File: config.mk
export PLATFORM = ihp-sg13g2
export DESIGN_NAME = i2c_target
export DESIGN_NICKNAME = d
export VERILOG_FILES = /design/src/rtl/i2c_pkg.sv /design/src/rtl/i2c_in_filter.sv /design/src/rtl/i2c_target.sv
export SDC_FILE = /design/constraint.sdc
export NUM_CORES = 1
export LEC_CHECK = 0
export CAP_MARGIN = 15
export CORE_UTILIZATION = 55
export CTS_CLUSTER_DIAMETER = 60
export CTS_CLUSTER_SIZE = 8
export DETAILED_ROUTE_END_ITERATION = 8
export DONT_BUFFER_PORTS = 1
export PLACE_DENSITY = 0.73
export SYNTH_ARGS = -nofsm -noshare
export SYNTH_HDL_FRONTEND = slang
export SYNTH_SLANG_ARGS = --single-unit
File: constraint.sdc
create_clock -name CLK_48MHZ -period 4.05 [get_ports CLK_48MHZ]
set_clock_uncertainty 0.2 [all_clocks]
set_input_delay 0.6075 -clock CLK_48MHZ [delete_from_list [all_inputs] [get_ports CLK_48MHZ]]
set_output_delay 0.6075 -clock CLK_48MHZ [all_outputs]
set_load 0.05 [all_outputs]
File: src/rtl/i2c_pkg.sv
// Shared types for the I2C target: protocol state encoding and ACK/NACK bit levels.
package i2c_pkg;

    typedef enum logic [3:0] {
        ST_IDLE,
        ST_ADDR,
        ST_ADDR_ACK,
        ST_WR_PTR,
        ST_PTR_ACK,
        ST_WR_DATA,
        ST_DATA_ACK,
        ST_RD_DATA,
        ST_RD_ACK,
        ST_IGNORE
    } state_t;

    localparam logic ACK_BIT  = 1'b0;
    localparam logic NACK_BIT = 1'b1;

endpackage

File: src/rtl/i2c_in_filter.sv
// Pad input conditioning for one I2C line: 2-flop synchronizer, run-length glitch
// filter and one-cycle edge pulses on the filtered level.
module i2c_in_filter #(
    parameter int FILTER_LEN = 3
) (
    input  logic clk,
    input  logic rst,
    input  logic din,
    output logic level,
    output logic rise,
    output logic fall
);

    localparam int CW = $clog2(FILTER_LEN + 1);

    logic [1:0]    sync_q;
    logic          filt_q, filt_d;
    logic          prev_q;
    logic [CW-1:0] cnt_q, cnt_d;

    // The filtered level flips only after FILTER_LEN consecutive differing samples.
    always_comb begin
        filt_d = filt_q;
        cnt_d  = '0;
        if (sync_q[1] != filt_q) begin
            if (cnt_q == CW'(FILTER_LEN - 1)) begin
                filt_d = sync_q[1];
            end else begin
                cnt_d = cnt_q + CW'(1);
            end
        end
    end

    always_ff @(posedge clk or posedge rst) begin
        if (rst) begin
            sync_q <= 2'b11;
            filt_q <= 1'b1;
            prev_q <= 1'b1;
            cnt_q  <= '0;
        end else begin
            sync_q <= {sync_q[0], din};
            filt_q <= filt_d;
            prev_q <= filt_q;
            cnt_q  <= cnt_d;
        end
    end

    assign level = filt_q;
    assign rise  = filt_q & ~prev_q;
    assign fall  = ~filt_q & prev_q;

endmodule

File: src/rtl/i2c_target.sv
// I2C target with 7-bit addressing: writes set a register pointer and strobe data
// out to a register file; reads return register file bytes with pointer auto-increment.
module i2c_target
    import i2c_pkg::*;
#(
    parameter logic [6:0] DEV_ADDR   = 7'h48,
    parameter int         FILTER_LEN = 3,
    parameter int         ADDR_W     = 8
) (
    input  logic              CLK_48MHZ,
    input  logic              EXT_RESET,
    input  logic              SCL_IN,
    input  logic              SDA_IN,
    output logic              SDA_OE,
    output logic [ADDR_W-1:0] RD_ADDR,
    input  logic [7:0]        RD_DATA,
    output logic              WR_EN,
    output logic [ADDR_W-1:0] WR_ADDR,
    output logic [7:0]        WR_DATA,
    output logic              BUSY
);

    logic scl_lvl, scl_rise, scl_fall;
    logic sda_lvl, sda_rise, sda_fall;
    logic start_evt, stop_evt;

    i2c_in_filter #(.FILTER_LEN(FILTER_LEN)) u_scl_filter (
        .clk(CLK_48MHZ), .rst(EXT_RESET), .din(SCL_IN),
        .level(scl_lvl), .rise(scl_rise), .fall(scl_fall)
    );

    i2c_in_filter #(.FILTER_LEN(FILTER_LEN)) u_sda_filter (
        .clk(CLK_48MHZ), .rst(EXT_RESET), .din(SDA_IN),
        .level(sda_lvl), .rise(sda_rise), .fall(sda_fall)
    );

    assign start_evt = sda_fall & scl_lvl;
    assign stop_evt  = sda_rise & scl_lvl;

    state_t            state_q, state_d;
    logic [3:0]        cnt_q, cnt_d;
    logic [7:0]        sh_q, sh_d;
    logic [ADDR_W-1:0] ptr_q, ptr_d;
    logic [ADDR_W-1:0] wr_addr_q, wr_addr_d;
    logic [7:0]        wr_data_q, wr_data_d;
    logic              wr_en_q, wr_en_d;
    logic              sda_oe_q, sda_oe_d;
    logic              busy_q, busy_d;
    logic              rw_q, rw_d;
    logic [7:0]        byte_in;

    assign byte_in = {sh_q[6:0], sda_lvl};

    // cnt_q == 8 marks "byte complete, ACK phase pending on the next scl_fall".
    always_comb begin
        state_d   = state_q;
        cnt_d     = cnt_q;
        sh_d      = sh_q;
        ptr_d     = ptr_q;
        wr_addr_d = wr_addr_q;
        wr_data_d = wr_data_q;
        wr_en_d   = 1'b0;
        sda_oe_d  = sda_oe_q;
        busy_d    = busy_q;
        rw_d      = rw_q;

        if (stop_evt) begin
            state_d  = ST_IDLE;
            cnt_d    = 4'd0;
            sda_oe_d = 1'b0;
            busy_d   = 1'b0;
        end else if (start_evt) begin
            state_d  = ST_ADDR;
            cnt_d    = 4'd0;
            sda_oe_d = 1'b0;
        end else begin
            case (state_q)
                ST_ADDR, ST_WR_PTR, ST_WR_DATA: begin
                    if (scl_rise && cnt_q != 4'd8) begin
                        sh_d  = byte_in;
                        cnt_d = cnt_q + 4'd1;
                        if (cnt_q == 4'd7) begin
                            if (state_q == ST_ADDR) begin
                                // Address 0 (general call) is never acknowledged.
                                if (byte_in[7:1] == DEV_ADDR && byte_in[7:1] != 7'd0) begin
                                    rw_d = byte_in[0];
                                end else begin
                                    state_d = ST_IGNORE;
                                end
                            end else if (state_q == ST_WR_DATA) begin
                                wr_en_d   = 1'b1;
                                wr_addr_d = ptr_q;
                                wr_data_d = byte_in;
                                ptr_d     = ptr_q + ADDR_W'(1);
                            end
                        end
                    end else if (scl_fall && cnt_q == 4'd8) begin
                        sda_oe_d = 1'b1;
                        cnt_d    = 4'd0;
                        case (state_q)
                            ST_ADDR: begin
                                busy_d  = 1'b1;
                                state_d = ST_ADDR_ACK;
                            end
                            ST_WR_PTR: state_d = ST_PTR_ACK;
                            default:   state_d = ST_DATA_ACK;
                        endcase
                    end
                end
                ST_ADDR_ACK: begin
                    if (scl_fall) begin
                        cnt_d = 4'd0;
                        if (rw_q) begin
                            sh_d     = RD_DATA;
                            sda_oe_d = ~RD_DATA[7];
                            state_d  = ST_RD_DATA;
                        end else begin
                            sda_oe_d = 1'b0;
                            state_d  = ST_WR_PTR;
                        end
                    end
                end
                ST_PTR_ACK: begin
                    if (scl_fall) begin
                        sda_oe_d = 1'b0;
                        ptr_d    = ADDR_W'(sh_q);
                        state_d  = ST_WR_DATA;
                    end
                end
                ST_DATA_ACK: begin
                    if (scl_fall) begin
                        sda_oe_d = 1'b0;
                        state_d  = ST_WR_DATA;
                    end
                end
                ST_RD_DATA: begin
                    if (scl_fall) begin
                        if (cnt_q == 4'd7) begin
                            sda_oe_d = 1'b0;
                            cnt_d    = 4'd0;
                            state_d  = ST_RD_ACK;
                        end else begin
                            sda_oe_d = ~sh_q[6];
                            sh_d     = {sh_q[6:0], 1'b0};
                            cnt_d    = cnt_q + 4'd1;
                        end
                    end
                end
                ST_RD_ACK: begin
                    // The pointer advances past every byte sent, acknowledged or not.
                    if (scl_rise && cnt_q != 4'd8) begin
                        ptr_d = ptr_q + ADDR_W'(1);
                        if (sda_lvl == ACK_BIT) begin
                            cnt_d = 4'd8;
                        end else begin
                            state_d = ST_IGNORE;
                        end
                    end else if (scl_fall && cnt_q == 4'd8) begin
                        sh_d     = RD_DATA;
                        sda_oe_d = ~RD_DATA[7];
                        cnt_d    = 4'd0;
                        state_d  = ST_RD_DATA;
                    end
                end
                ST_IGNORE: sda_oe_d = 1'b0;
                default: ;
            endcase
        end
    end

    always_ff @(posedge CLK_48MHZ or posedge EXT_RESET) begin
        if (EXT_RESET) begin
            state_q   <= ST_IDLE;
            cnt_q     <= 4'd0;
            sh_q      <= 8'd0;
            ptr_q     <= '0;
            wr_addr_q <= '0;
            wr_data_q <= 8'd0;
            wr_en_q   <= 1'b0;
            sda_oe_q  <= 1'b0;
            busy_q    <= 1'b0;
            rw_q      <= 1'b0;
        end else begin
            state_q   <= state_d;
            cnt_q     <= cnt_d;
            sh_q      <= sh_d;
            ptr_q     <= ptr_d;
            wr_addr_q <= wr_addr_d;
            wr_data_q <= wr_data_d;
            wr_en_q   <= wr_en_d;
            sda_oe_q  <= sda_oe_d;
            busy_q    <= busy_d;
            rw_q      <= rw_d;
        end
    end

    assign SDA_OE  = sda_oe_q;
    assign RD_ADDR = ptr_q;
    assign WR_EN   = wr_en_q;
    assign WR_ADDR = wr_addr_q;
    assign WR_DATA = wr_data_q;
    assign BUSY    = busy_q;

endmodule
==> results.json, run 1 <==
{
  "via_count": 2351,
  "initial_core_util_pct": 56.3,
  "hold_violations": 1,
  "total_power_uw": 1970,
  "hpwl_mm": 7.19,
  "leakagePower_uw": 0.290,
  "io-pin-count": 39,
  "root_buffer": "buf_4",
  "gr-total-overflow": 0,
  "syn2layout_area_growth_pct": 2.43,
  "taps": 0,
  "reg2reg_depth": 10,
  "critPathLaunchType": "flop",
  "grtUsageTotal_pct": 7.28,
  "wl_per_cell_um": 27.0,
  "cp.arrival_ps": 1810,
  "syn-mean-instance-area_um2": 17.3,
  "critPathCaptureType": "flop",
  "synth_area_um2": 5520,
  "avgViaCountPerCell": 6.89,
  "ant_nets": 0,
  "insertion_delay_ps": 240,
  "powerDensity_nw_per_um2": 348,
  "violations": "negative hold slack",
  "drv_fanout": 0,
  "htree_num_levels": 3,
  "grt_pass1_wl_mm": 15.1,
  "place_ws_ps": 2210,
  "fp.dieH_um": 135,
  "synth_nets": 332,
  "layout.cells.non_filler": 341,
  "design_area_um2": 5660,
  "first_global_vias": 2330,
  "crit_end": "RD_ADDR[5]",
  "die_width_um": 135,
  "numCtsBuffers": 9,
  "synthFlopType": "dfrbpq_1",
  "postSynthCellCount": 320,
  "cts_buffer_depth": 2,
  "rsz0062_at_grt": "no",
  "yosysSeqAreaShare_pct": 49.7,
  "status": "finished, violations left",
  "max_freq_mhz": 528,
  "worst_pin_slew_ps": 327,
  "path_class": "reg -> reg",
  "dieArea_um2": 18300,
  "drc_errors": 0,
  "n_antenna_cell": 0,
  "num_rows": 26,
  "routed_wl_mm": 9.21,
  "cts_tree": "built",
  "ys.warnings.count": 1,
  "hp-class": "reg -> reg",
  "dr.pass1.iters": 5,
  "required_ps": 3960,
  "period_minus_slack_ps": 1890,
  "final.setup.tns_ps": 0,
  "vdd_drop_max_mv": 3.43,
  "antenna_found_initial": 0,
  "drtIter0Drc": 153,
  "grt_max_degree": 9,
  "drv_slew": 0,
  "layout-drive-gt1-share_pct": 5.87,
  "timing.hold.ws_ps": -2.23,
  "multiInputGateArea_um2": 2480,
  "cts.clk_slew.worst_paths_ps": 50,
  "design.core.area_um2": 9810,
  "drv_cap": 0,
  "r2r-start": "state_q[0]",
  "critPathLaunch": "state_q[0]",
  "crit_fanout": 8,
  "reg2reg_slack_ps": 2160,
  "final_nets": 355,
  "finalSetupViolCount": 0,
  "synth.distinct_cells": 35,
  "place_area_um2": 5510,
  "worst_slack_ps": 2160,
  "ys_seq_elements": 56,
  "placed_cells": 331,
  "cts_setup_buffers": 0,
  "gp_congestion": 0.543,
  "worstReg2RegEnd": "RD_ADDR[5]",
  "fillers": 506,
  "numClockSinks": 56,
  "timing.final.crit_share_pct": 46.8,
  "regArea_um2": 2740,
  "slew_headroom_pct": 87.0,
  "io_buffers": 0
}
## worst max-delay path, cell delays in order, from the launching register on
cell	delay, ps
dfrbpq_1	220
buf_1	120
buf_1	140
nor2_2	140
nand2_1	140
or2_1	180
a21oi_2	100
buf_1	160
buf_1	190
o21ai_1	90
a22oi_1	80
## power by group
group          total [µW]  internal, µW  switching, µW
combinational         708           330            379
sequential           1070           936            130
clock                 194          82.0            111
## registers in the layout, summed over array words and instances (netlist names), 2 cells and up
signal and cells:
WR_DATA 8, cnt_q 4, u_scl_filter.sync_q 2, sh_q 8, u_sda_filter.cnt_q 2, u_scl_filter.cnt_q 2, RD_ADDR 8, WR_ADDR 8
state_q 4, u_sda_filter.sync_q 2
## kinds of logic after synthesis
family / share of synthesized area, %
AO/OA/AOI/OAI: 14.6
XOR/XNOR: 1.05
AND/OR/NAND/NOR: 18.7
flip-flops: 49.7
buffers and inverters: 5.39
multiplexers: 10.5
## routing by layer
layer   vias up  GRT usage, %  wire length, µm
Metal1     1210             -                -
Metal2     1043          19.5             4770
Metal3       96          10.5             3900
Metal4        2         0.233              548
Metal5        -             0                3
## synthesized netlist by cell type, types with 2 or more instances
cell type	count	area, µm²
a22oi_1	10	108
buf_8	2	47.2
or4_1	2	29.0
a21o_1	7	88.9
nor2b_1	9	81.6
buf_4	2	29.0
buf_2	4	36.3
buf_1	8	58.1
nor2b_2	3	38.1
or2_1	4	36.3
nand2b_1	8	72.6
xnor2_1	3	43.5
nand4_1	7	76.2
dfrbpq_1	56	2740
o21ai_1	46	417
or3_1	2	25.4
and4_1	2	29.0
nand3_1	8	72.6
nor3_1	10	90.7
nor2_1	15	109
mux2_1	32	581
a21oi_1	18	163
and2_1	12	109
nor2_2	4	43.5
inv_1	15	81.6
nand2_1	22	160
## layout make-up
class / instances / share of cell area (%)
clock buffer: 9 / 2.31
inverter: 15 / 1.44
multi-input combinational: 232 / 43.9
sequential: 56 / 48.5
timing repair buffer: 29 / 3.88
## stage by stage
stage	util (%)	hold slack, ps
after global placement	56.1	-15.0
after detailed placement	56.1	-15.8
final	57.6	-2.23
after global routing	57.6	3.60
after floorplan	-	-16.4
after CTS	57.6	0.217
## cell usage in the layout (no fill, tap or decap), types with 8 or more instances in the layout
master / Yosys / layout
dfrbpq_1: 56 / 56
o21ai_1: 46 / 46
mux2_1: 32 / 32
buf_1: 8 / 28
nand2_1: 22 / 22
a21oi_1: 18 / 18
inv_1: 15 / 15
nor2_1: 15 / 15
and2_1: 12 / 12
a22oi_1: 10 / 10
nor3_1: 10 / 10
nor2b_1: 9 / 9
buf_4: 2 / 9
nand3_1: 8 / 8
nand2b_1: 8 / 8
## how the worst min path moves through the flow
stage                                 from                endpoint  slack, ps  depth (start not counted)
finish              u_sda_filter.sync_q[0]  u_sda_filter.sync_q[1]         -2                          0
global route        u_sda_filter.sync_q[0]  u_sda_filter.sync_q[1]          4                          0
CTS                 u_sda_filter.sync_q[0]  u_sda_filter.sync_q[1]        0.2                          0
detailed placement  u_scl_filter.sync_q[0]  u_scl_filter.sync_q[1]        -20                          0
global placement    u_sda_filter.sync_q[0]  u_sda_filter.sync_q[1]        -10                          0
floorplan           u_scl_filter.sync_q[0]  u_scl_filter.sync_q[1]        -20                          0
## repair_timing
| action | CTS | global route |
|---|---|---|
| hold buffers | 1 | 0 |
| resized for setup | 0 | 0 |
| endpoints found under the hold margin | 1 | 0 |
Power figures use the tool's default switching activity.
==> run 2, diff against run 1 <==
--- a/config.mk
+++ b/config.mk
@@ -11,7 +11,7 @@
 export CTS_CLUSTER_SIZE = 8
 export DETAILED_ROUTE_END_ITERATION = 8
 export DONT_BUFFER_PORTS = 1
-export PLACE_DENSITY = 0.73
+export PLACE_DENSITY = 0.76
 export SYNTH_ARGS = -nofsm -noshare
 export SYNTH_HDL_FRONTEND = slang
 export SYNTH_SLANG_ARGS = --single-unit
==> constraint.sdc (replaced) <==
create_clock -name CLK_48MHZ -period 1.6 [get_ports CLK_48MHZ]
set_clock_uncertainty 0.2 [all_clocks]
set_input_delay 0.24 -clock CLK_48MHZ [delete_from_list [all_inputs] [get_ports CLK_48MHZ]]
set_output_delay 0.24 -clock CLK_48MHZ [all_outputs]
set_load 0.05 [all_outputs]
==> results.json, run 2 (same netlist as run 1, synthesis figures left out) <==
{
  "via_count": 2562,
  "taps": 0,
  "drv_slew": 0,
  "crit_top_cell": "o21ai_1",
  "max_stage_delay_ps": 340,
  "cts_tree": "built",
  "cp.arrival_ps": 1420,
  "final_cell_mix": "55 x dfrbpq_1, 47 x buf_1, 46 x o21ai_1",
  "rsz0062_at_grt": "no",
  "dr.pass1.iters": 4,
  "grt_max_degree": 9,
  "num_rows": 26,
  "leakagePower_uw": 0.270,
  "reg2reg_depth": 6,
  "layout.cells.non_filler": 375,
  "root_buffer": "buf_4",
  "grtUsageTotal_pct": 7.72,
  "total_power_uw": 5220,
  "vdd_drop_max_mv": 10.9,
  "numClockSinks": 56,
  "r2r-start": "state_q[3]",
  "cp_cell_sequence": "nor2b_2 > nand2_1 > o21ai_1 > o21ai_1 > or4_2 > mux2_1",
  "critPathLaunchType": "flop",
  "gr-total-overflow": 0,
  "numCtsBuffers": 9,
  "hpwl_mm": 7.73,
  "slew_headroom_pct": 87.7,
  "crit_fanout": 8,
  "reg2reg_slack_ps": 90,
  "max_freq_mhz": 661,
  "gp_congestion": 0.481,
  "antenna_found_initial": 0,
  "io-pin-count": 39,
  "critPathCaptureType": "flop",
  "switching_share_pct": 31.9,
  "syn2layout_area_growth_pct": 8.84,
  "power.internal_uw": 3550,
  "first_global_vias": 2557,
  "timing.final.crit_share_pct": 94.5,
  "final.setup.tns_ps": 0,
  "avgViaCountPerCell": 6.83,
  "final_nets": 389,
  "layout-drive-gt1-share_pct": 10.4,
  "p_clk_share_pct": 9.5,
  "mostFrequentLayoutCell": "dfrbpq_1",
  "worst_pin_slew_ps": 308,
  "routed_wl_mm": 9.99,
  "wl_per_cell_um": 26.6,
  "placed_cells": 357,
  "worstHoldStart": "RD_DATA[6]",
  "hold_violations": 0,
  "cts_buffer_depth": 2,
  "status": "finished, final reports clean",
  "dieArea_um2": 18300,
  "cp_slowest_cell": "or4_2",
  "insertion_delay_ps": 230,
  "initial_core_util_pct": 56.3,
  "required_ps": 1510,
  "min_delay_worst_endpoint": "sh_q[6]",
  "fp.dieH_um": 135,
  "design.core.area_um2": 9810,
  "drtIter0Drc": 153,
  "path_class": "reg -> reg",
  "io_buffers": 0,
  "powerDensity_nw_per_um2": 868,
  "period_minus_slack_ps": 1510,
  "drv_fanout": 0,
  "ant_nets": 0,
  "p_sw_uw": 1660,
  "timing.hold.ws_ps": 31.3,
  "hp-class": "in -> reg",
  "finalSetupViolCount": 0,
  "place_ws_ps": 88.1,
  "htree_num_levels": 3,
  "fillers": 510,
  "drv_cap": 0,
  "drc_errors": 0,
  "worstReg2RegEnd": "sh_q[1]",
  "die_width_um": 135,
  "pwr-share-seq_pct": 49.3,
  "cts.clk_slew.worst_paths_ps": 60,
  "combPwrFrac_pct": 41.2,
  "n_antenna_cell": 0,
  "grt_pass1_wl_mm": 15.9,
  "hold_depth": 2,
  "worst_slack_ps": 87.8
}
-- run 2: power groups by stage --
stage                     combinational [µW]  clock, µW  sequential, µW
after detailed placement                2030          0            2600
after CTS                               2050        507            2570
after global placement                  2010          0            2590
final                                   2150        497            2570
after global routing                    2350        558            2600
after floorplan                         1530          0            2660
-- run 2: worst max-delay path: cells and delay by family (launching register included) --
kind	cells	cell delay [ps]
AND/OR/NAND/NOR	3	630
flip-flops	1	200
AO/OA/AOI/OAI	2	190
multiplexers	1	160
-- run 2: metrics by stage --
step | utilization [%] | instance area [µm²]
global placement | 58.2 | 5710
finish | 61.2 | 6010
detailed placement | 58.2 | 5710
global route | 61.2 | 6010
CTS | 60.2 | 5910
floorplan | - | 5520
-- run 2: what timing repair did --
item / 4_1_cts / 5_1_grt
endpoints found under the setup margin: 0 / 28
gates resized for setup: 0 / 11
endpoints found under the hold margin: 4 / 3
setup buffers: 0 / 4
hold buffers: 4 / 1
-- run 2: layer usage --
metal / wire length (µm) / up-vias / global-route usage, %
Metal1: - / 1283 / -
Metal3: 4220 / 94 / 11.5
Metal5: 4 / - / 0
Metal4: 614 / 3 / 0.233
Metal2: 5150 / 1182 / 20.2
-- run 2: area by class of cell --
type / instances / area, µm² / share of cell area, %
clock buffer: 9 / 131 / 2.17
inverter: 15 / 83.5 / 1.39
multi-input combinational: 232 / 2510 / 41.8
sequential: 56 / 2750 / 45.7
timing repair buffer: 63 / 539 / 8.97
-- run 2: how the worst max path moves through the flow --
stage            endpoint  slack [ps]  cells after the start               start
3_5_place_dp      sh_q[3]          90                      6          state_q[1]
2_1_floorplan  state_q[3]         160                      6  u_scl_filter.level
4_1_cts           sh_q[3]          70                      6          state_q[1]
6_report          sh_q[1]          90                      6          state_q[3]
3_3_place_gp   state_q[1]          80                      8          state_q[2]
5_1_grt        WR_DATA[3]           3                      7  u_scl_filter.level
==> run 3, diff against run 2 <==
--- a/config.mk
+++ b/config.mk
@@ -5,6 +5,7 @@
 export SDC_FILE = /design/constraint.sdc
 export NUM_CORES = 1
 export LEC_CHECK = 0
+export ABC_AREA = 1
 export CAP_MARGIN = 15
 export CORE_UTILIZATION = 55
 export CTS_CLUSTER_DIAMETER = 60
==> results.json, run 3 <==
{
  "pwr-share-seq_pct": 51.7,
  "taps": 0,
  "avgViaCountPerCell": 6.04,
  "worst_pin_slew_ps": 297,
  "grt_max_degree": 9,
  "powerDensity_nw_per_um2": 815,
  "design.core.area_um2": 9950,
  "ys_seq_elements": 56,
  "p_clk_share_pct": 9.5,
  "final_cell_mix": "86 x nand2_1, 52 x dfrbpq_1, 49 x nor2_1",
  "combPwrFrac_pct": 38.8,
  "insertion_delay_ps": 240,
  "drc_errors": 0,
  "gp_congestion": 0.464,
  "routed_wl_mm": 10.2,
  "slew_headroom_pct": 88.2,
  "final_nets": 484,
  "fillers": 532,
  "wl_per_cell_um": 21.8,
  "final.setup.tns_ps": 0,
  "synth.largest_area_cell": "dfrbpq_1",
  "power.internal_uw": 3290,
  "synth_nets": 422,
  "rsz0062_at_grt": "no",
  "cts_tree": "built",
  "path_class": "reg -> reg",
  "postSynthCellCount": 410,
  "finalSetupViolCount": 0,
  "crit_fanout": 7,
  "drv_fanout": 0,
  "status": "finished, violations left",
  "violations": "negative hold slack",
  "num_rows": 26,
  "netlist.area_leader.share_pct": 48.3,
  "dieArea_um2": 18700,
  "initial_core_util_pct": 57.0,
  "cts.clk_slew.worst_paths_ps": 50,
  "synth_area_um2": 5680,
  "numCtsBuffers": 9,
  "p_sw_uw": 1840,
  "synthTopCellsByArea": "dfrbpq_1 48%, nand2_1 11%, o21ai_1 7.7%",
  "worstReg2RegEnd": "cnt_q[0]",
  "grt_pass1_wl_mm": 16.7,
  "yosysSeqAreaShare_pct": 48.3,
  "drv_cap": 0,
  "layout-drive-gt1-share_pct": 10.4,
  "required_ps": 1510,
  "cp.arrival_ps": 1390,
  "die_width_um": 137,
  "mostFrequentLayoutCell": "nand2_1",
  "ant_nets": 0,
  "drtIter0Drc": 164,
  "dr.pass1.iters": 4,
  "gr-total-overflow": 0,
  "critPathCaptureType": "flop",
  "r2r-start": "u_scl_filter.level",
  "first_global_vias": 2754,
  "syn2layout_area_growth_pct": 10.8,
  "cts_buffer_depth": 2,
  "via_count": 2840,
  "yosysMostFrequentCell": "nand2_1",
  "numClockSinks": 56,
  "antenna_found_initial": 0,
  "synthFlopType": "dfrbpq_1",
  "critPathLaunchType": "flop",
  "vdd_drop_max_mv": 7.70,
  "hold_violations": 1,
  "hpwl_mm": 8.04,
  "n_antenna_cell": 0,
  "period_minus_slack_ps": 1480,
  "timing.hold.ws_ps": -0.565,
  "crit_end": "cnt_q[0]",
  "leakagePower_uw": 0.257,
  "max_freq_mhz": 675,
  "io_buffers": 0,
  "fp.dieH_um": 137,
  "io-pin-count": 39,
  "drv_slew": 0,
  "timing.final.crit_share_pct": 92.5,
  "root_buffer": "buf_4",
  "switching_share_pct": 35.9,
  "grtUsageTotal_pct": 7.96,
  "critPathLaunch": "u_scl_filter.level",
  "reg2reg_depth": 8,
  "synthTopCellsByCount": "87 x nand2_1, 56 x dfrbpq_1, 50 x nor2_1",
  "hp-class": "reg -> reg",
  "htree_num_levels": 3,
  "synth.distinct_cells": 27,
  "ys.warnings.count": 1,
  "syn-mean-instance-area_um2": 13.8,
  "reg2reg_slack_ps": 120
}
run 3: cell count changes in the layout (fill, tap and decap cells not counted), sizes merged, moves of 8 or more:
cell,delta
nand2,+71
and2,-10
a22oi,-8
nand3,+25
mux2,-30
a21oi,+9
inv,+32
buf,-8
nor2,+38
run 3: power groups by stage:
stage	Clock [µW]	Sequential, µW	Combinational (µW)
2_1_floorplan	0	2710	1410
4_1_cts	505	2640	1950
3_5_place_dp	0	2670	1920
5_1_grt	553	2690	2250
3_3_place_gp	0	2660	1880
6_report	488	2650	1990
run 3: how the worst min path moves through the flow:
stage | startpoint | endpoint | cells past startpoint
2_1_floorplan | u_scl_filter.sync_q[0] | u_scl_filter.sync_q[1] | 0
3_3_place_gp | u_sda_filter.sync_q[0] | u_sda_filter.sync_q[1] | 0
3_5_place_dp | u_sda_filter.sync_q[0] | u_sda_filter.sync_q[1] | 0
4_1_cts | u_scl_filter.sync_q[0] | u_scl_filter.sync_q[1] | 0
5_1_grt | u_scl_filter.sync_q[0] | u_scl_filter.sync_q[1] | 0
6_report | u_scl_filter.sync_q[0] | u_scl_filter.sync_q[1] | 0
run 3: layout make-up:
| class | instances | area (µm²) | area share, % |
|---|---|---|---|
| multi-input cells | 297 | 2570 | 40.8 |
| repair buffers | 61 | 575 | 9.14 |
| clock buffers | 9 | 131 | 2.08 |
| inverters | 47 | 269 | 4.27 |
| flip-flops and latches | 56 | 2750 | 43.7 |
run 3: logic make-up (layout without fill, tap and decap cells):
kind of cell / count (synthesis) / in the layout / share of synthesized area (%)
xor+xnor: 4 / 4 / 1.02
flops: 56 / 56 / 48.3
mux: 2 / 2 / 0.639
simple gates: 213 / 213 / 30.5
compound gates: 78 / 78 / 12.7
buf+inv: 57 / 117 / 6.81
run 3: routing by layer:
layer   GRT usage, %  up-vias  wire [µm]
Metal5             0        -          0
Metal4         0.228        0        484
Metal3          11.6       71       4360
Metal2          21.1     1272       5410
Metal1             -     1497          -
run 3: through the flow:
step                      worst slack (ps)  power, µW  util [%]  area [µm²]  cells
final                                  119       5130      63.2        6290    470
after global routing                  2.65       5490      63.2        6290    470
after CTS                             11.7       5100      62.8        6250    468
after detailed placement              8.36       4590      59.5        5920    447
after global placement                67.2       4540      59.5        5920    447
after floorplan                        205       4130         -        5680    410
run 3: worst max-delay path, stage by stage, from the launching register on:
cell and delay (ps):
dfrbpq_1 240, nor2_2 130, inv_1 90, a21oi_2 120
nand2_2 120, o21ai_1 140, nor2_1 120, o21ai_1 140
nand2_1 70
run 3: what timing repair did:
item	in CTS	in global routing
pin swaps	0	2
resized for setup	1	8
endpoints found under the setup margin	1	31
setup buffers	1	2
hold buffers	11	0
endpoints found under the hold margin	12	0
